$ cat config.mk
export PLATFORM = ihp-sg13g2
export DESIGN_NAME = cnn_result_reader
export DESIGN_NICKNAME = d
export VERILOG_FILES = /design/src/rtl/cnn_result_reader.sv
export SDC_FILE = /design/constraint.sdc
export NUM_CORES = 1
export LEC_CHECK = 0
export BUFFER_PORTS_ARGS = -buffer_cell sg13g2_buf_2
export CELL_PAD_IN_SITES_DETAIL_PLACEMENT = 2
export CELL_PAD_IN_SITES_GLOBAL_PLACEMENT = 2
export CORE_ASPECT_RATIO = 1.4
export CORE_MARGIN = 20
export CORE_UTILIZATION = 36
export DETAILED_ROUTE_END_ITERATION = 7
export PLACE_DENSITY_LB_ADDON = 0.1
export SLEW_MARGIN = 30
export SYNTH_ARGS = -nofsm -noshare
export SYNTH_HDL_FRONTEND = slang
export SYNTH_SLANG_ARGS = --single-unit
$ cat constraint.sdc
create_clock -name clkIn -period 2.8 [get_ports clkIn]
set_input_delay 0.28 -clock clkIn [delete_from_list [all_inputs] [get_ports clkIn]]
set_output_delay 0.28 -clock clkIn [all_outputs]
set_load 0.01 [all_outputs]
$ cat src/rtl/cnn_result_reader.sv
// cnn_result_reader: fetches bus beats from the result RAM read port one at a
// time and unpacks each beat into DATA_WIDTH words on a valid/ready stream,
// lane 0 first, with lastOut on the final word of the transfer.
module cnn_result_reader #(
    parameter int BUS_ADDR_WIDTH = 32,
    parameter int BUS_DATA_WIDTH = 64,
    parameter int DATA_WIDTH     = 32,
    parameter int MAX_SIZE       = 4096,
    parameter int RD_LATENCY     = 1,
    localparam int CNT_WIDTH     = $clog2(MAX_SIZE) + 1
) (
    input  logic                      clkIn,
    input  logic                      rstIn,
    input  logic                      startIn,
    input  logic [BUS_ADDR_WIDTH-1:0] baseAddrIn,
    input  logic [CNT_WIDTH-1:0]      numWordsIn,
    output logic                      rdEnOut,
    output logic [BUS_ADDR_WIDTH-1:0] rdAddrOut,
    input  logic [BUS_DATA_WIDTH-1:0] rdDataIn,
    input  logic                      readyIn,
    output logic                      validOut,
    output logic [DATA_WIDTH-1:0]     dataOut,
    output logic                      lastOut,
    output logic                      busyOut,
    output logic                      doneOut
);

    localparam int NUM_WORDS  = BUS_DATA_WIDTH / DATA_WIDTH;
    localparam int BEAT_BYTES = BUS_DATA_WIDTH / 8;
    localparam int LANE_W     = (NUM_WORDS > 1) ? $clog2(NUM_WORDS) : 1;
    localparam int LAT_W      = $clog2(RD_LATENCY + 1);

    localparam logic [BUS_ADDR_WIDTH-1:0] ADDR_STEP  = BUS_ADDR_WIDTH'(BEAT_BYTES);
    localparam logic [BUS_ADDR_WIDTH-1:0] ALIGN_MASK = ~BUS_ADDR_WIDTH'(BEAT_BYTES - 1);
    localparam logic [LANE_W-1:0]         LAST_LANE  = LANE_W'(NUM_WORDS - 1);
    localparam logic [LAT_W-1:0]          LAT_DONE   = LAT_W'(RD_LATENCY);

    typedef enum logic [2:0] {
        S_IDLE,
        S_READ,
        S_WAIT,
        S_EMIT,
        S_FIN
    } state_t;

    state_t                              state;
    logic [BUS_ADDR_WIDTH-1:0]           next_addr;
    logic [CNT_WIDTH-1:0]                remaining;
    logic [LANE_W-1:0]                   lane;
    logic [LANE_W-1:0]                   next_lane;
    logic [LAT_W-1:0]                    lat_cnt;
    logic [NUM_WORDS-1:0][DATA_WIDTH-1:0] beat;
    logic                                capture;
    logic                                beat_end;

    // Base addresses are forced onto a beat boundary.
    function automatic logic [BUS_ADDR_WIDTH-1:0] align_addr(input logic [BUS_ADDR_WIDTH-1:0] a);
        return a & ALIGN_MASK;
    endfunction

    assign next_lane = lane + LANE_W'(1);
    assign capture   = (state == S_WAIT) && (lat_cnt == LAT_DONE);
    // A beat ends on its top lane, or early when the transfer runs out of words.
    assign beat_end  = (lane == LAST_LANE) || (remaining == CNT_WIDTH'(1));

    // Beat holding register: loaded on the cycle the read data is valid.
    always_ff @(posedge clkIn) begin
        if (capture) begin
            beat <= rdDataIn;
        end
    end

    // Transfer sequencer with registered strobe, stream and status outputs.
    always_ff @(posedge clkIn or posedge rstIn) begin
        if (rstIn) begin
            state     <= S_IDLE;
            next_addr <= '0;
            remaining <= '0;
            lane      <= '0;
            lat_cnt   <= '0;
            rdEnOut   <= 1'b0;
            rdAddrOut <= '0;
            validOut  <= 1'b0;
            dataOut   <= '0;
            lastOut   <= 1'b0;
            busyOut   <= 1'b0;
            doneOut   <= 1'b0;
        end else begin
            rdEnOut <= 1'b0;
            doneOut <= 1'b0;
            case (state)
                S_IDLE: begin
                    if (startIn) begin
                        busyOut   <= 1'b1;
                        remaining <= numWordsIn;
                        if (numWordsIn == '0) begin
                            doneOut <= 1'b1;
                            state   <= S_FIN;
                        end else begin
                            // Strobe goes out while the FSM sits in READ.
                            rdEnOut   <= 1'b1;
                            rdAddrOut <= align_addr(baseAddrIn);
                            next_addr <= align_addr(baseAddrIn) + ADDR_STEP;
                            state     <= S_READ;
                        end
                    end
                end
                S_READ: begin
                    lat_cnt <= LAT_W'(1);
                    state   <= S_WAIT;
                end
                S_WAIT: begin
                    if (capture) begin
                        lane     <= '0;
                        validOut <= 1'b1;
                        dataOut  <= rdDataIn[DATA_WIDTH-1:0];
                        lastOut  <= (remaining == CNT_WIDTH'(1));
                        state    <= S_EMIT;
                    end else begin
                        lat_cnt <= lat_cnt + LAT_W'(1);
                    end
                end
                S_EMIT: begin
                    if (validOut && readyIn) begin
                        remaining <= remaining - CNT_WIDTH'(1);
                        if (beat_end) begin
                            validOut <= 1'b0;
                            lastOut  <= 1'b0;
                            if (remaining == CNT_WIDTH'(1)) begin
                                doneOut <= 1'b1;
                                state   <= S_FIN;
                            end else begin
                                rdEnOut   <= 1'b1;
                                rdAddrOut <= next_addr;
                                next_addr <= next_addr + ADDR_STEP;
                                state     <= S_READ;
                            end
                        end else begin
                            lane    <= next_lane;
                            dataOut <= beat[next_lane];
                            lastOut <= (remaining == CNT_WIDTH'(2));
                        end
                    end
                end
                S_FIN: begin
                    busyOut <= 1'b0;
                    state   <= S_IDLE;
                end
                default: begin
                    state <= S_IDLE;
                end
            endcase
        end
    end

endmodule

$ cat ihp-sg13g2_excerpts/config.mk
# Some lines of ihp-sg13g2/config.mk
# The design's config.mk overrides what is set with ?=.
export DONT_USE_CELLS += \
sg13g2_lgcp_1 \
sg13g2_sighold \
sg13g2_slgcp_1 \
sg13g2_dfrbp_2
export MIN_ROUTING_LAYER    ?= Metal2
export MAX_ROUTING_LAYER    ?= Metal5
$ cat ihp-sg13g2_excerpts/tech.lef
# Some lines of ihp-sg13g2/lef/sg13g2_tech.lef
LAYER Metal2
  TYPE ROUTING ;
  DIRECTION VERTICAL ;
  PITCH 0.48 ;
  WIDTH 0.20 ;
END Metal2
LAYER Metal3
  TYPE ROUTING ;
  DIRECTION HORIZONTAL ;
  PITCH 0.42 ;
  WIDTH 0.20 ;
END Metal3
LAYER Metal4
  TYPE ROUTING ;
  DIRECTION VERTICAL ;
  PITCH 0.48 ;
  WIDTH 0.20 ;
END Metal4
LAYER Metal5
  TYPE ROUTING ;
  DIRECTION HORIZONTAL ;
  PITCH 0.42 ;
  WIDTH 0.20 ;
END Metal5
# Some lines of ihp-sg13g2/lef/sg13g2_stdcell.lef
SITE CoreSite
  CLASS CORE ;
  SIZE 0.48 BY 3.78 ;
END CoreSite
$ cat ihp-sg13g2_excerpts/setRC.tcl
# Some lines of ihp-sg13g2/setRC.tcl
# Resistance in kohm and capacitance in pF, per um of wire. Final timing uses extracted values instead.
set_layer_rc -layer Metal2 -resistance 2.53519E-03 -capacitance 1.69121E-04
set_layer_rc -layer Metal3 -resistance 1.54329E-03 -capacitance 1.82832E-04
set_layer_rc -layer Metal4 -resistance 6.31424E-04 -capacitance 1.66454E-04
set_layer_rc -layer Metal5 -resistance 6.84051E-04 -capacitance 8.57431E-05
set_wire_rc -signal -resistance 2.07259E-03 -capacitance 1.73072E-04
set_wire_rc -clock -resistance 2.48603E-03 -capacitance 1.44812E-04
$ cat ihp-sg13g2_excerpts/cells.lib
/* An excerpt, not the whole library; the values are those that the flow read. Cells: for some kinds
   of gate, the type with the most instances after synthesis (run 1). Some cells of the worst setup
   path after layout (run 1) are included. Some of that path's arcs have their delay table, with
   only the index points near the path's slews and loads. Other cells, attributes and tables are
   omitted. */
/* ihp-sg13g2/lib/sg13g2_stdcell_typ_1p20V_25C.lib */
library (sg13g2_stdcell_typ_1p20V_25C) {
  delay_model : table_lookup;
  capacitive_load_unit (1,pf);
  leakage_power_unit : "1pW";
  time_unit : "1ns";
  voltage_unit : "1V";
  nom_temperature : 25;
  nom_voltage : 1.2;
  operating_conditions (sg13g2_stdcell_typ_1p20V_25C) {
    process : 1;
    temperature : 25;
    voltage : 1.2;
  }
  lu_table_template (TIMING_DELAY_7x7ds1) {
    variable_1 : input_net_transition;
    variable_2 : total_output_net_capacitance;
  }
  cell (sg13g2_a21oi_1) {
    area : 9.072;
    cell_leakage_power : 114.477;
    pin (Y) {
      direction : "output";
      function : "!((A1*A2)+B1)";
      max_capacitance : 0.3;
      timing () {
        related_pin : "A2";
        timing_sense : negative_unate;
        timing_type : combinational;
        cell_rise (TIMING_DELAY_7x7ds1) {
          index_1 ("0.0186, 0.0966, 0.174");
          index_2 ("0.001, 0.0234");
          values ( \
            "0.0549455, 0.186451", \
            "0.0831245, 0.219637", \
            "0.100136, 0.247476" \
          );
        }
      }
    }
    pin (A1) {
      direction : "input";
      capacitance : 0.00301392;
    }
    pin (A2) {
      direction : "input";
      capacitance : 0.00304949;
    }
    pin (B1) {
      direction : "input";
      capacitance : 0.00287829;
    }
  }
  cell (sg13g2_buf_1) {
    area : 7.2576;
    pin (X) {
      direction : "output";
      function : "A";
      max_capacitance : 0.3;
      timing () {
        related_pin : "A";
        timing_sense : positive_unate;
        timing_type : combinational;
        cell_fall (TIMING_DELAY_7x7ds1) {
          index_1 ("0.0186, 0.0966, 0.174");
          index_2 ("0.001, 0.0234");
          values ( \
            "0.0526983, 0.107891", \
            "0.0854813, 0.142136", \
            "0.105421, 0.163464" \
          );
        }
      }
    }
    pin (A) {
      direction : "input";
      capacitance : 0.00226339;
    }
  }
  cell (sg13g2_dfrbpq_1) {
    area : 48.9888;
    cell_leakage_power : 510.516;
    pin (Q) {
      direction : "output";
      function : "IQ";
      max_capacitance : 0.3;
      timing () {
        related_pin : "CLK";
        timing_sense : non_unate;
        timing_type : rising_edge;
        cell_fall (TIMING_DELAY_7x7ds1) {
          index_1 ("0.0186, 0.0966");
          index_2 ("0.001, 0.0234");
          values ( \
            "0.154285, 0.209118", \
            "0.191894, 0.246853" \
          );
        }
      }
    }
    pin (CLK) {
      direction : "input";
      capacitance : 0.00276968;
    }
    pin (D) {
      direction : "input";
      capacitance : 0.00141962;
    }
    pin (RESET_B) {
      direction : "input";
      capacitance : 0.00508666;
    }
    ff (IQ,IQN) {
      clear : "RESET_B'";
      clocked_on : "CLK";
      next_state : "D";
    }
  }
  cell (sg13g2_inv_2) {
    area : 7.2576;
    pin (Y) {
      direction : "output";
      function : "!(A)";
      max_capacitance : 0.6;
      timing () {
        related_pin : "A";
        timing_sense : negative_unate;
        timing_type : combinational;
        cell_rise (TIMING_DELAY_7x7ds1) {
          index_1 ("0.0966, 0.174, 0.3294");
          index_2 ("0.001, 0.0468, 0.078");
          values ( \
            "0.0336635, 0.126716, 0.171697", \
            "0.0413265, 0.160105, 0.210484", \
            "0.0504743, 0.212087, 0.275556" \
          );
        }
      }
    }
    pin (A) {
      direction : "input";
      capacitance : 0.00567488;
    }
  }
  cell (sg13g2_nand2_1) {
    area : 7.2576;
    cell_leakage_power : 81.2456;
    pin (Y) {
      direction : "output";
      function : "!(A*B)";
      max_capacitance : 0.3;
    }
    pin (A) {
      direction : "input";
      capacitance : 0.00288593;
    }
    pin (B) {
      direction : "input";
      capacitance : 0.00297812;
    }
  }
  cell (sg13g2_nand4_1) {
    area : 10.8864;
    pin (Y) {
      direction : "output";
      function : "!(A*B*C*D)";
      max_capacitance : 0.3;
      timing () {
        related_pin : "B";
        timing_sense : negative_unate;
        timing_type : combinational;
        cell_fall (TIMING_DELAY_7x7ds1) {
          index_1 ("0.0966, 0.174");
          index_2 ("0.001, 0.0234, 0.039");
          values ( \
            "0.0971045, 0.281225, 0.404159", \
            "0.115536, 0.311595, 0.435433" \
          );
        }
      }
    }
    pin (A) {
      direction : "input";
      capacitance : 0.00287103;
    }
    pin (B) {
      direction : "input";
      capacitance : 0.00301034;
    }
    pin (C) {
      direction : "input";
      capacitance : 0.00302907;
    }
    pin (D) {
      direction : "input";
      capacitance : 0.00299934;
    }
  }
  cell (sg13g2_nor2b_1) {
    area : 9.072;
    pin (Y) {
      direction : "output";
      function : "!(A+!B_N)";
      max_capacitance : 0.3;
      timing () {
        related_pin : "B_N";
        timing_sense : positive_unate;
        timing_type : combinational;
        cell_fall (TIMING_DELAY_7x7ds1) {
          index_1 ("0.0186, 0.0966, 0.174");
          index_2 ("0.001, 0.0234, 0.039");
          values ( \
            "0.0589287, 0.112919, 0.147915", \
            "0.0923238, 0.147495, 0.182569", \
            "0.113054, 0.169206, 0.204346" \
          );
        }
      }
    }
    pin (A) {
      direction : "input";
      capacitance : 0.00292348;
    }
    pin (B_N) {
      direction : "input";
      capacitance : 0.00226593;
    }
  }
  cell (sg13g2_o21ai_1) {
    area : 9.072;
    cell_leakage_power : 126.64;
    pin (Y) {
      direction : "output";
      function : "!((A1+A2)*B1)";
      max_capacitance : 0.3;
    }
    pin (A1) {
      direction : "input";
      capacitance : 0.00337155;
    }
    pin (A2) {
      direction : "input";
      capacitance : 0.0033406;
    }
    pin (B1) {
      direction : "input";
      capacitance : 0.00320963;
    }
  }
}
# Use of the excerpt's cells after synthesis (run 1)
[synth_cell_usage] lib_cell="dfrbpq_1" count=158 total_area_um2=7740.2
[synth_cell_usage] lib_cell="o21ai_1" count=132 total_area_um2=1197.5
[synth_cell_usage] lib_cell="nand2_1" count=125 total_area_um2=907.2
[synth_cell_usage] lib_cell="a21oi_1" count=89 total_area_um2=807.4
[synth_cell_usage] lib_cell="buf_1" count=51 total_area_um2=370.1
[synth_cell_usage] lib_cell="nand4_1" count=16 total_area_um2=174.2
[synth_cell_usage] lib_cell="nor2b_1" count=5 total_area_um2=45.4
[synth_cell_usage] lib_cell="inv_2" count=1 total_area_um2=7.3
[synth_cell_usage] lib_cell="other types (28)" count=408 total_area_um2=4736.4
[synth_cell_usage] lib_cell="total" count=985 total_area_um2=15985.7

# Slew, load and delay along the final worst setup path (run 1)
# Extracted parasitics: loads include the wires, and delays are computed at the effective capacitance, not at the whole load.
[layout_launch] path_type="reg2reg" launch_clk_at_ns=0.3707
[layout_arcs] lib_cell="dfrbpq_1" arc="CLK -> Q" edges="rise -> fall" wire_delay_in_ns=0.0000 in_slew_ns=0.0267 fanout=5 load_pF=0.0213 cell_delay_ns=0.2077 t_out_ns=0.5784
[layout_arcs] lib_cell="buf_1" arc="A -> X" edges="fall -> fall" wire_delay_in_ns=0.0002 in_slew_ns=0.0730 fanout=5 load_pF=0.0226 cell_delay_ns=0.1294 t_out_ns=0.7081
[layout_arcs] lib_cell="nor2_1" arc="B -> Y" edges="fall -> rise" wire_delay_in_ns=0.0005 in_slew_ns=0.0781 fanout=3 load_pF=0.0134 cell_delay_ns=0.1311 t_out_ns=0.8396
[layout_arcs] lib_cell="nand2_1" arc="B -> Y" edges="rise -> fall" wire_delay_in_ns=0.0001 in_slew_ns=0.1313 fanout=4 load_pF=0.0192 cell_delay_ns=0.1580 t_out_ns=0.9978
[layout_arcs] lib_cell="a21oi_1" arc="A2 -> Y" edges="fall -> rise" wire_delay_in_ns=0.0002 in_slew_ns=0.1297 fanout=2 load_pF=0.0092 cell_delay_ns=0.1420 t_out_ns=1.1400
[layout_arcs] lib_cell="nand3_1" arc="B -> Y" edges="rise -> fall" wire_delay_in_ns=0.0001 in_slew_ns=0.1081 fanout=5 load_pF=0.0341 cell_delay_ns=0.2910 t_out_ns=1.4311
[layout_arcs] lib_cell="inv_2" arc="A -> Y" edges="fall -> rise" wire_delay_in_ns=0.0014 in_slew_ns=0.2952 fanout=7 load_pF=0.0421 cell_delay_ns=0.1841 t_out_ns=1.6166
[layout_arcs] lib_cell="buf_1" arc="A -> X" edges="rise -> rise" wire_delay_in_ns=0.0002 in_slew_ns=0.1636 fanout=5 load_pF=0.0379 cell_delay_ns=0.2075 t_out_ns=1.8242
[layout_arcs] lib_cell="buf_1" arc="A -> X" edges="rise -> rise" wire_delay_in_ns=0.0013 in_slew_ns=0.1603 fanout=6 load_pF=0.0313 cell_delay_ns=0.1887 t_out_ns=2.0142
[layout_arcs] lib_cell="nand4_1" arc="B -> Y" edges="rise -> fall" wire_delay_in_ns=0.0004 in_slew_ns=0.1338 fanout=1 load_pF=0.0033 cell_delay_ns=0.1251 t_out_ns=2.1397
[layout_arcs] lib_cell="nor2b_1" arc="B_N -> Y" edges="fall -> fall" wire_delay_in_ns=0.0000 in_slew_ns=0.0855 fanout=1 load_pF=0.0050 cell_delay_ns=0.0974 t_out_ns=2.2372
[layout_arcs] lib_cell="a22oi_1" arc="A2 -> Y" edges="fall -> rise" wire_delay_in_ns=0.0000 in_slew_ns=0.0410 fanout=1 load_pF=0.0051 cell_delay_ns=0.0940 t_out_ns=2.3312
[layout_capture] arrival_time_ns=2.3313 required_time_ns=3.0386 slack_ns=0.7073

==> results of run 1 <==
## through the flow
step,area (sq um),std cells
after floorplan,16300,1031
after global routing,19400,1283
after detailed placement,17900,1232
after CTS,19400,1283
final,19400,1283
after global placement,17900,1232
## area by class of cell
cell class | count | area, sq um | share of cell area, %
Sequential cell | 158 | 7740 | 40.0
Multi-Input combinational cell | 701 | 7140 | 36.8
Clock buffer | 49 | 1500 | 7.77
Timing Repair Buffer | 289 | 2430 | 12.5
Clock inverter | 2 | 10.9 | 0.0562
Tie cell | 48 | 348 | 1.80
Inverter | 36 | 198 | 1.02
## sequential cells by signal (all words and copies together), names as in the netlist, 3 cells and up
signal     flops
remaining     13
state          3
rdAddrOut     29
next_addr     29
beat          45
dataOut       32
## per-layer routing
metal	global-route usage, %	up-vias
Metal5	0	-
Metal2	21.3	3663
Metal1	-	4111
Metal3	13.0	59
Metal4	0	0
## power groups by stage
stage          sequential, mW  clock [mW]  combinational (mW)
6_report                 4.85        2.48                2.51
5_1_grt                  4.95        2.61                2.83
4_1_cts                  4.87        2.52                2.56
3_5_place_dp             4.89           0                2.54
3_3_place_gp             4.87           0                2.47
2_1_floorplan            4.82           0                1.63
## final timing paths
path	start	to	slack, ns	depth (start not counted)
max	state[0]	next_addr[17]	0.71	11
min	rdDataIn[52]	beat[52]	0.1	2
max reg2reg	state[0]	next_addr[17]	0.71	11
min reg2reg	rdAddrOut[12]	rdAddrOut[12]	0.28	2
max in group asynchronous	rstIn	dataOut[3]	1.65	5
min in group asynchronous	rstIn	rdAddrOut[29]	0.29	2
## kinds of logic (layout without fill, tap and decap cells)
kind of cell    Yosys count  after routing
compound gates          272            272
xor+xnor                  2              2
buf+inv                 124            376
flops                   158            158
mux                      77             77
other cells               2             48
simple gates            350            350
## cell usage in the layout (no fill, tap or decap), drive strengths merged
cell    instances
xnor2           2
nor2           59
nand2b         16
tielo           3
o21ai         132
or3             2
dfrbpq        158
a221oi          5
nand3          29
nor2b           6
and4            3
and2           20
mux2           77
inv            38
a22oi          26
nor4            9
or4             5
nand2         125
nor3           21
and3           31
a21o           20
tiehi          45
nand4          16
or2             2
buf           338
nand3b          6
a21oi          89
## worst max-delay path, cell delays in order (launching register included)
cell	delay (ns)
dfrbpq_1	0.21
buf_1	0.13
nor2_1	0.13
nand2_1	0.16
a21oi_1	0.14
nand3_1	0.29
inv_2	0.18
buf_1	0.21
buf_1	0.19
nand4_1	0.13
nor2b_1	0.10
a22oi_1	0.09
==> out/results.ini, run 1 <==
[placed_design]
io_buffers=175
gp_congestion=0.543
place_hpwl_um=31900
pre_cts_ws_ns=0.690

[timing]
rsz0062_at_grt=no
drv_fanout=1
drv_slew=0
finalSetupViolations=0
period_minus_slack_ns=2.09
relSlewSlack_pct=79.9
finalHoldViolations=0
worstMarginPinSlew_ns=0.505
timing.fmax_mhz=478
whs_ns=0.0961
finalWorstSetupSlack_ns=0.707
fin_crit_sh_pct=74.7
finalClockSkew_ns=0.00887
finalSetupTns_ns=0

[clock_network]
holdBufCountCts=0
clockBufferDepth=3
cts.sinks=158
clkLatencyLatePin_ns=0.38
cts_buffers=49
clock-root-buffer=buf_8
clk_pin_slew_ns=0.03
cts_setup_buffers=0
ctsHtreeMaxLevel=5
post_cts_resized=0
cts_tree=built

[logic_synthesis]
yosys.area.top_type=dfrbpq_1
synth-seq-area-share_pct=48.4
yosysUniqueCellTypes=36
yosys-top-cells-area=dfrbpq_1 (48%), mux2_1 (8.6%), o21ai_1 (7.5%), nand2_1 (5.7%), a21oi_1 (5.1%)
yosys_warnings=1
synthFlopType=dfrbpq_1
yosys.cell_count.top_type=dfrbpq_1
synth_comb_area_leader=simple AND/OR/NAND/NOR gates
synthSimpleGateAreaFrac_pct=19.4
yosysTopAreaCellShare_pct=48.4
syn_inst=985
syn_avg_cell_area_sq_um=16.2
syn_area_sq_mm=0.0160
ys_seq_elements=158
synth_xor_area_share_pct=0.182
synthMuxAreaShare_pct=8.75
synth_compound_area_share_pct=16.3
netlist_top_cells_count=dfrbpq_1 (158), o21ai_1 (132), nand2_1 (125)

[pwr]
ir_drop_uv=4860
p_per_area_mw_per_mm2=508
seq_power_share_pct=49.3
power_mw=9.84
p_comb_share_pct=25.5
p_sw_mw=2.60
pwr-share-clk_pct=25.2
power_leakage_nw=1580
p_int_mw=7.23
netSwitchingFraction_pct=26.5

[drt]
routed-wl-metal3_um=17400
wl_metal4_um=273
firstDrtPassIters=4
highest-signal-layer=Metal4
final_antenna_net_count=0
vias=7833
wire_per_inst_um=31.2
viasPerCell=6.11
drc=0
drt_iter0_drc=320
drt-metal2-wl_um=22300
drt_wl_total_um=40000

[global_route]
grt.total_usage_pct=8.37
grt_pass1_wl_um=61200
grt_pass1_vias=8736
antenna_found_initial=0
grt_max_degree=17
grt_overflow_total=0

[layout]
n_fill_cell=2947
layout.nets=1396
drive_above_1_share_pct=18.4
diodes=0
syn2layout_area_growth_pct=21.1
fin_util_pct=44.4

[floorplanning]
ios=182
die_w_um=218
die_area_sq_mm=0.0631
design.core.area_sq_mm=0.0436
nWellTaps=0
start_util_pct=36.6
rows=65
die_h_um=289

[setup_path]
start_kind=flop
crit_path_end_kind=flop
crit_fanout=7
arrival_ns=2.33
path_class=flop to flop
worstPathRequired_ns=3.04

[run_status]
status=finished, violations left
violations=fanout limit

[run]
cap_viol_max_count=0

[worst_hold_path]
min_path_type=input pin to flop

Power figures use the tool's default switching activity.
==> run 2, diff against run 1 <==
ABC_AREA = 1   (was unset)
CORE_UTILIZATION = 32   (was 36)
clock period = 1.8 ns   (was 2.8 ns; I/O delays follow)
==> out/results.ini, run 2 <==
[run_status]
status=finished, violations left
violations=fanout limit, setup timing

[logic_synthesis]
yosys_warnings=1  ; unchanged
ys_seq_elements=158  ; unchanged
syn_avg_cell_area_sq_um=17.5  ; +7.6%
synthFlopType=dfrbpq_1
yosys.cell_count.top_type=dfrbpq_1
synth-seq-area-share_pct=57.6  ; +9.2 points
netlist_top_cells_count=dfrbpq_1 (158), o21ai_1 (89), nor2_1 (82)
syn_inst=769  ; -22%
yosys.area.top_type=dfrbpq_1
syn_area_sq_mm=0.0134  ; -16%
yosys-top-cells-area=dfrbpq_1 (58%), mux2_1 (6.4%), o21ai_1 (6.0%), a21oi_1 (4.7%), nor2_1 (4.4%)
yosysTopAreaCellShare_pct=57.6  ; +9.2 points
yosysUniqueCellTypes=29  ; -19%

[worst_hold_path]
min_path_type=input pin to flop
min_from=rdDataIn[0]
hold_depth=2  ; unchanged
hold_end=beat[0]

[setup_path]
path_class=flop to flop
start_kind=flop
arrival_ns=2.44  ; +0.11 ns
worstRegToRegCells=16  ; +5
r2r_setup_slack_ns=-0.38  ; -1.09 ns
reg2reg_to=next_addr[30]
rr_startpoint=state[2]
crit_fanout=8  ; +1
worstPathRequired_ns=2.06  ; -0.98 ns
crit_path_end_kind=flop

[layout]
top_regs=beat (45), dataOut (32)
layout.nets=1330  ; -4.7%
final_common_cell=buf_2
largest_reg_flops=45  ; unchanged
final_area_sq_mm=0.0189  ; -2.3%
drive_above_1_share_pct=25.8  ; +7.4 points
regMostFlops=beat
layout_common_cells=buf_2 (208), dfrbpq_1 (156), buf_1 (129)
syn2layout_area_growth_pct=40.9
diodes=0  ; unchanged

[floorplanning]
design.core.area_sq_mm=0.0412  ; -5.7%
ios=182  ; unchanged
nWellTaps=0  ; unchanged
rows=63  ; -3.1%
die_w_um=213  ; -2.3%
start_util_pct=32.6  ; -4.0 points
die_area_sq_mm=0.0602  ; -4.6%
die_h_um=282  ; -2.4%

[drt]
firstDrtPassIters=4  ; unchanged
drc=0  ; unchanged
wire_per_inst_um=27.9  ; -10%
vias=6571  ; -16%
final_antenna_net_count=0  ; unchanged
viasPerCell=5.39  ; -12%
drt_wl_total_um=34000  ; -15%
drt_iter0_drc=244  ; -24%

[timing]
finalSetupViolations=17  ; +17
worstMarginPinSlew_ns=0.271  ; -0.234 ns
period_minus_slack_ns=2.18  ; +0.0904 ns
fin_crit_sh_pct=121  ; +47 points
finalHoldViolations=0  ; unchanged
drv_slew=0  ; unchanged
rsz0062_at_grt=yes
timing.fmax_mhz=458  ; -4.1%
relSlewSlack_pct=89.2  ; +9.3 points
finalWorstSetupSlack_ns=-0.383  ; -1.09 ns
finalClockSkew_ns=0.00646  ; -0.00241 ns
drv_fanout=1  ; unchanged

[clock_network]
cts_buffers=49  ; unchanged
clkLatencyLatePin_ns=0.37  ; about the same
cts_tree=built
cts.sinks=158  ; unchanged
clk_pin_slew_ns=0.03  ; about the same
clock-root-buffer=buf_8
clockBufferDepth=3  ; unchanged
ctsHtreeMaxLevel=5  ; unchanged

[pwr]
p_per_area_mw_per_mm2=871  ; +72%
ir_drop_uv=8920  ; +83%
power_mw=16.5  ; +68%
power_leakage_nw=1490  ; -5.8%

[global_route]
globalRoute.busiestLayer=Metal2
grt_max_degree=17  ; unchanged
use_metal3_pct=11.9  ; -1.1 points
antenna_found_initial=0  ; unchanged
grt_pass1_vias=7546  ; -14%
grt.total_usage_pct=7.63  ; -0.73 points
grt_use_metal4_pct=0  ; unchanged
grt_pass1_wl_um=52700  ; -14%
gr-usage-metal2_pct=19.4  ; -1.9 points
grt_overflow_total=0  ; unchanged

[placed_design]
dpl_cell_area_sq_mm=0.0163  ; -8.9%
io_buffers=175  ; unchanged
gp_congestion=0.545  ; +0.42%
place_hpwl_um=26100  ; -18%

[run]
cap_viol_max_count=0  ; unchanged

==> run 2: logic make-up (layout without fill, tap and decap cells) <==
kind of cell              Yosys count  after routing  synth area share, %
DFF                               158            158                 57.6
xor gates and xnor gates            8              8                0.865
muxes                              48             48                 6.50
and+or+nand+nor                   240            240                 14.6
buffers and inverters             114            517                 5.85
AOI/OAI and AO/OA                 199            199                 14.5
other                               2             48                0.108
==> run 2: report_power, final <==
| part | switching [mW] | total [mW] | internal (mW) |
|---|---|---|---|
| Combinational | 2.75 | 5.13 | 2.37 |
| Sequential | 0.509 | 7.53 | 7.02 |
| Clock | 1.18 | 3.83 | 2.64 |
==> run 2: critical path: stages, from the launching register on <==
cell and delay (ns):
dfrbpq_2 0.19, inv_4 0.03, nand3_1 0.12, buf_8 0.12, o21ai_1 0.13, nand4_1 0.20, nor3_2 0.13, nand4_1 0.13
buf_2 0.11, nor3_2 0.11, nand4_1 0.13, buf_2 0.12, nor3_2 0.18, nand4_1 0.19, buf_1 0.11, nand3_1 0.04
nand2_1 0.05
==> run 2: how the worst max path moves through the flow <==
stage	startpoint	to	slack, ns	depth (start not counted)
6_report	state[2]	next_addr[30]	-0.38	16
2_1_floorplan	state[2]	next_addr[29]	-0.32	15
3_3_place_gp	state[0]	next_addr[30]	-0.34	16
4_1_cts	state[2]	next_addr[31]	-0.36	14
5_1_grt	state[2]	next_addr[29]	-0.63	18
3_5_place_dp	state[1]	next_addr[31]	-0.40	14
==> run 2: metrics by stage <==
stage | cells | TNS (ns) | hold WS (ns) | setup WS, ns | utilization [%]
3_3_place_gp | 1103 | -3.23 | 0.277 | -0.336 | 39.5
5_1_grt | 1218 | -7.95 | 0.000363 | -0.625 | 46.0
3_5_place_dp | 1103 | -4.65 | 0.285 | -0.404 | 39.5
4_1_cts | 1212 | -4.24 | 0.000251 | -0.364 | 45.4
2_1_floorplan | 815 | -2.45 | 0.264 | -0.318 | -
6_report | 1218 | -4.12 | 0.0281 | -0.383 | 46.0
==> run 2: metal layers <==
layer | share of wire, % | vias to the layer above | routed length, um
Metal1 | - | 3593 | -
Metal2 | 56 | 2930 | 18900
Metal3 | 44 | 48 | 14900
Metal4 | 0.83 | 0 | 283
Metal5 | 0 | - | 0
==> run 2: what timing repair did <==
action                     CTS  global route
setup endpoints to repair   22            93
hold buffers                46             1
setup buffers               19            13
resized for setup           23            41
pin swaps                   11            17
gates cloned                 0             0
hold endpoints to repair    46             1
==> run 2: cell type report <==
type | count | area [sq um]
clock inverters | 2 | 10.9
multi-input cells | 495 | 5000
flip-flops and latches | 158 | 7740
repair buffers | 399 | 3920
clock buffers | 50 | 1510
inverters | 66 | 385
fillers | 2675 | 22200
tie cells | 48 | 348
==> run 3, diff against run 2 <==
PLACE_DENSITY_LB_ADDON = 0.12   (was 0.1)
==> out/results.ini, run 3 (synthesis gave the netlist of run 2 again) <==
[run_status]
violations=fanout limit, setup timing
status=finished, violations left

[floorplanning]
nWellTaps=0  ; unchanged
die_h_um=282  ; unchanged
die_w_um=213  ; unchanged
ios=182  ; unchanged
start_util_pct=32.6  ; unchanged
die_area_sq_mm=0.0602  ; unchanged
rows=63  ; unchanged
design.core.area_sq_mm=0.0412  ; unchanged

[drt]
final_antenna_net_count=0  ; unchanged
firstDrtPassIters=4  ; unchanged
drt_iter0_drc=251  ; +2.9%
viasPerCell=5.40  ; about the same
drc=0  ; unchanged
drt_wl_total_um=35100  ; +3.3%
wire_per_inst_um=28.6  ; +2.3%
vias=6633  ; +0.94%

[setup_path]
crit_path_end=next_addr[29]
worstPathRequired_ns=2.06  ; about the same
crit_fanout=8  ; unchanged
crit_path_end_kind=flop
start_kind=flop
path_class=flop to flop
rr_startpoint=state[2]
critical_path_buf_inv_count=5  ; unchanged
arrival_ns=2.44  ; about the same
reg2reg_to=next_addr[29]
crit_path_top_delay_cell=nand4_1
critical-path-top-delay-family=simple AND/OR/NAND/NOR gates
r2r_setup_slack_ns=-0.39  ; about the same
worstRegToRegCells=18  ; +2
cpMostUsedCell=nand4_1
path_depth=18  ; +2
max_stage_delay_ns=0.21  ; about the same
crit_chain=inv_4, nand3_1, buf_8, nand2b_1, nand2_2, nor2_2, nand4_1, buf_2, nor3_2, nand4_1, nor3_2, nand4_1, nor3_2, buf_8, nand4_1, buf_1, nand3_1, nand2_1
crit_path_start=state[2]

[pwr]
p_per_area_mw_per_mm2=872  ; +0.13%
power_leakage_nw=1490  ; -0.42%
ir_drop_uv=11800  ; +33%

[timing]
drv_slew=0  ; unchanged
fin_crit_sh_pct=122  ; +0.25 points
timing.fmax_mhz=457  ; -0.20%
finalWorstSetupSlack_ns=-0.388  ; -0.00441 ns
drv_fanout=1  ; unchanged
rsz0062_at_grt=yes
period_minus_slack_ns=2.19  ; +0.00441 ns
relSlewSlack_pct=87.5  ; -1.7 points
finalHoldViolations=0  ; unchanged
finalSetupViolations=18  ; +1
worstMarginPinSlew_ns=0.315  ; +0.0437 ns
finalClockSkew_ns=0.00481  ; -0.00165 ns

[global_route]
grt_pass1_wl_um=53000  ; +0.63%
grt_max_degree=17  ; unchanged
globalRoute.busiestLayer=Metal2
gr-usage-metal2_pct=19.4  ; +0.022 points
antenna_found_initial=0  ; unchanged
grt_use_metal4_pct=0  ; unchanged
grt_overflow_total=0  ; unchanged
grt_pass1_vias=7548  ; +0.027%
grt.total_usage_pct=7.71  ; +0.076 points
use_metal3_pct=12.1  ; +0.25 points

[layout]
largest_reg_flops=45  ; unchanged
final_area_sq_mm=0.0190  ; +0.53%
diodes=0  ; unchanged
drive_above_1_share_pct=24.5  ; -1.3 points
n_fill_cell=2676  ; +0.037%
layout_common_cells=buf_2 (195), dfrbpq_1 (156), buf_1 (144)
syn2layout_area_growth_pct=41.6
layout.nets=1341  ; +0.83%
top_regs=beat (45), dataOut (32)
final_common_cell=buf_2
regMostFlops=beat
layoutNonFillerInstCount=1229  ; +0.90%

[placed_design]
placed_cells=1107  ; +0.36%
pre_cts_ws_ns=-0.422  ; -0.0174 ns
io_buffers=175  ; unchanged
dpl_cell_area_sq_mm=0.0163  ; +0.36%
place_hpwl_um=26400  ; +1.1%
gp_congestion=0.550  ; +0.77%

[clock_network]
ctsHtreeMaxLevel=5  ; unchanged
cts_buffers=49  ; unchanged
clk_pin_slew_ns=0.03  ; about the same
clockBufferDepth=3  ; unchanged
cts.sinks=158  ; unchanged
cts_tree=built
clkLatencyLatePin_ns=0.37  ; about the same
clock-root-buffer=buf_8

[run]
cap_viol_max_count=0  ; unchanged

[worst_hold_path]
min_path_type=input pin to flop

-- run 3: changes by cell type in the layout (fill, tap and decap cells not counted), moves of 2 or more --
cell     before  now
nor2_2       11    4
buf_2       208  195
nor2_1       72   79
buf_1       129  144
inv_2         5    7
nand2_1      62   64
nand2_2       9    7
buf_4         4   11
-- run 3: per-stage QoR --
stage                     total power [mW]  utilization, %  hold WS, ns  setup TNS, ns
after floorplan                       10.4               -        0.264          -2.45
after global placement                12.4            39.6        0.277          -2.91
after detailed placement              12.5            39.7        0.282          -5.51
after CTS                             16.6            45.8      0.00230          -4.96
final                                 16.6            46.2       0.0221          -4.43
after global routing                  17.6            46.2      0.00317          -8.38
-- run 3: repair_timing --
item / CTS / global route
hold buffers: 48 / 0
endpoints found under the setup margin: 24 / 76
pin swaps: 12 / 15
endpoints found under the hold margin: 48 / 0
gates resized for setup: 21 / 29
setup buffers: 16 / 12
gates cloned: 0 / 0
-- run 3: layer usage --
layer   vias to the layer above  wire length (um)
Metal1                     3613                 -
Metal2                     2977             19500
Metal3                       43             15400
Metal4                        0               228
Metal5                        -                 0
-- run 3: worst register-to-register path: cells and delay by family, from the launching register on --
family	cells	stage delay [ns]
flip-flops	1	0.19
buffers and inverters	5	0.49
AND/OR/NAND/NOR	13	1.39
-- run 3: area by class of cell --
| cell class | instances | area (sq um) | area share, % |
|---|---|---|---|
| inverters | 66 | 383 | 2.01 |
| clock inverters | 2 | 10.9 | 0.0572 |
| tie cells | 48 | 348 | 1.83 |
| multi-input cells | 495 | 4970 | 26.1 |
| clock buffers | 50 | 1510 | 7.95 |
| repair buffers | 410 | 4060 | 21.3 |
| flip-flops and latches | 158 | 7740 | 40.7 |
-- run 3: report_power, final --
part	internal (mW)	switching (mW)
Sequential	7.02	0.531
Combinational	2.43	2.77
Clock	2.64	1.19
-- run 3: how the worst min path moves through the flow --
stage                  from           end  slack, ns  depth (start not counted)
2_1_floorplan  remaining[4]  remaining[4]       0.26                          2
3_3_place_gp    dataOut[16]   dataOut[16]       0.28                          2
3_5_place_dp     dataOut[7]    dataOut[7]       0.28                          2
4_1_cts             startIn       doneOut      0.002                          3
5_1_grt        rdDataIn[10]      beat[10]      0.003                          2
6_report            startIn       doneOut       0.02                          3
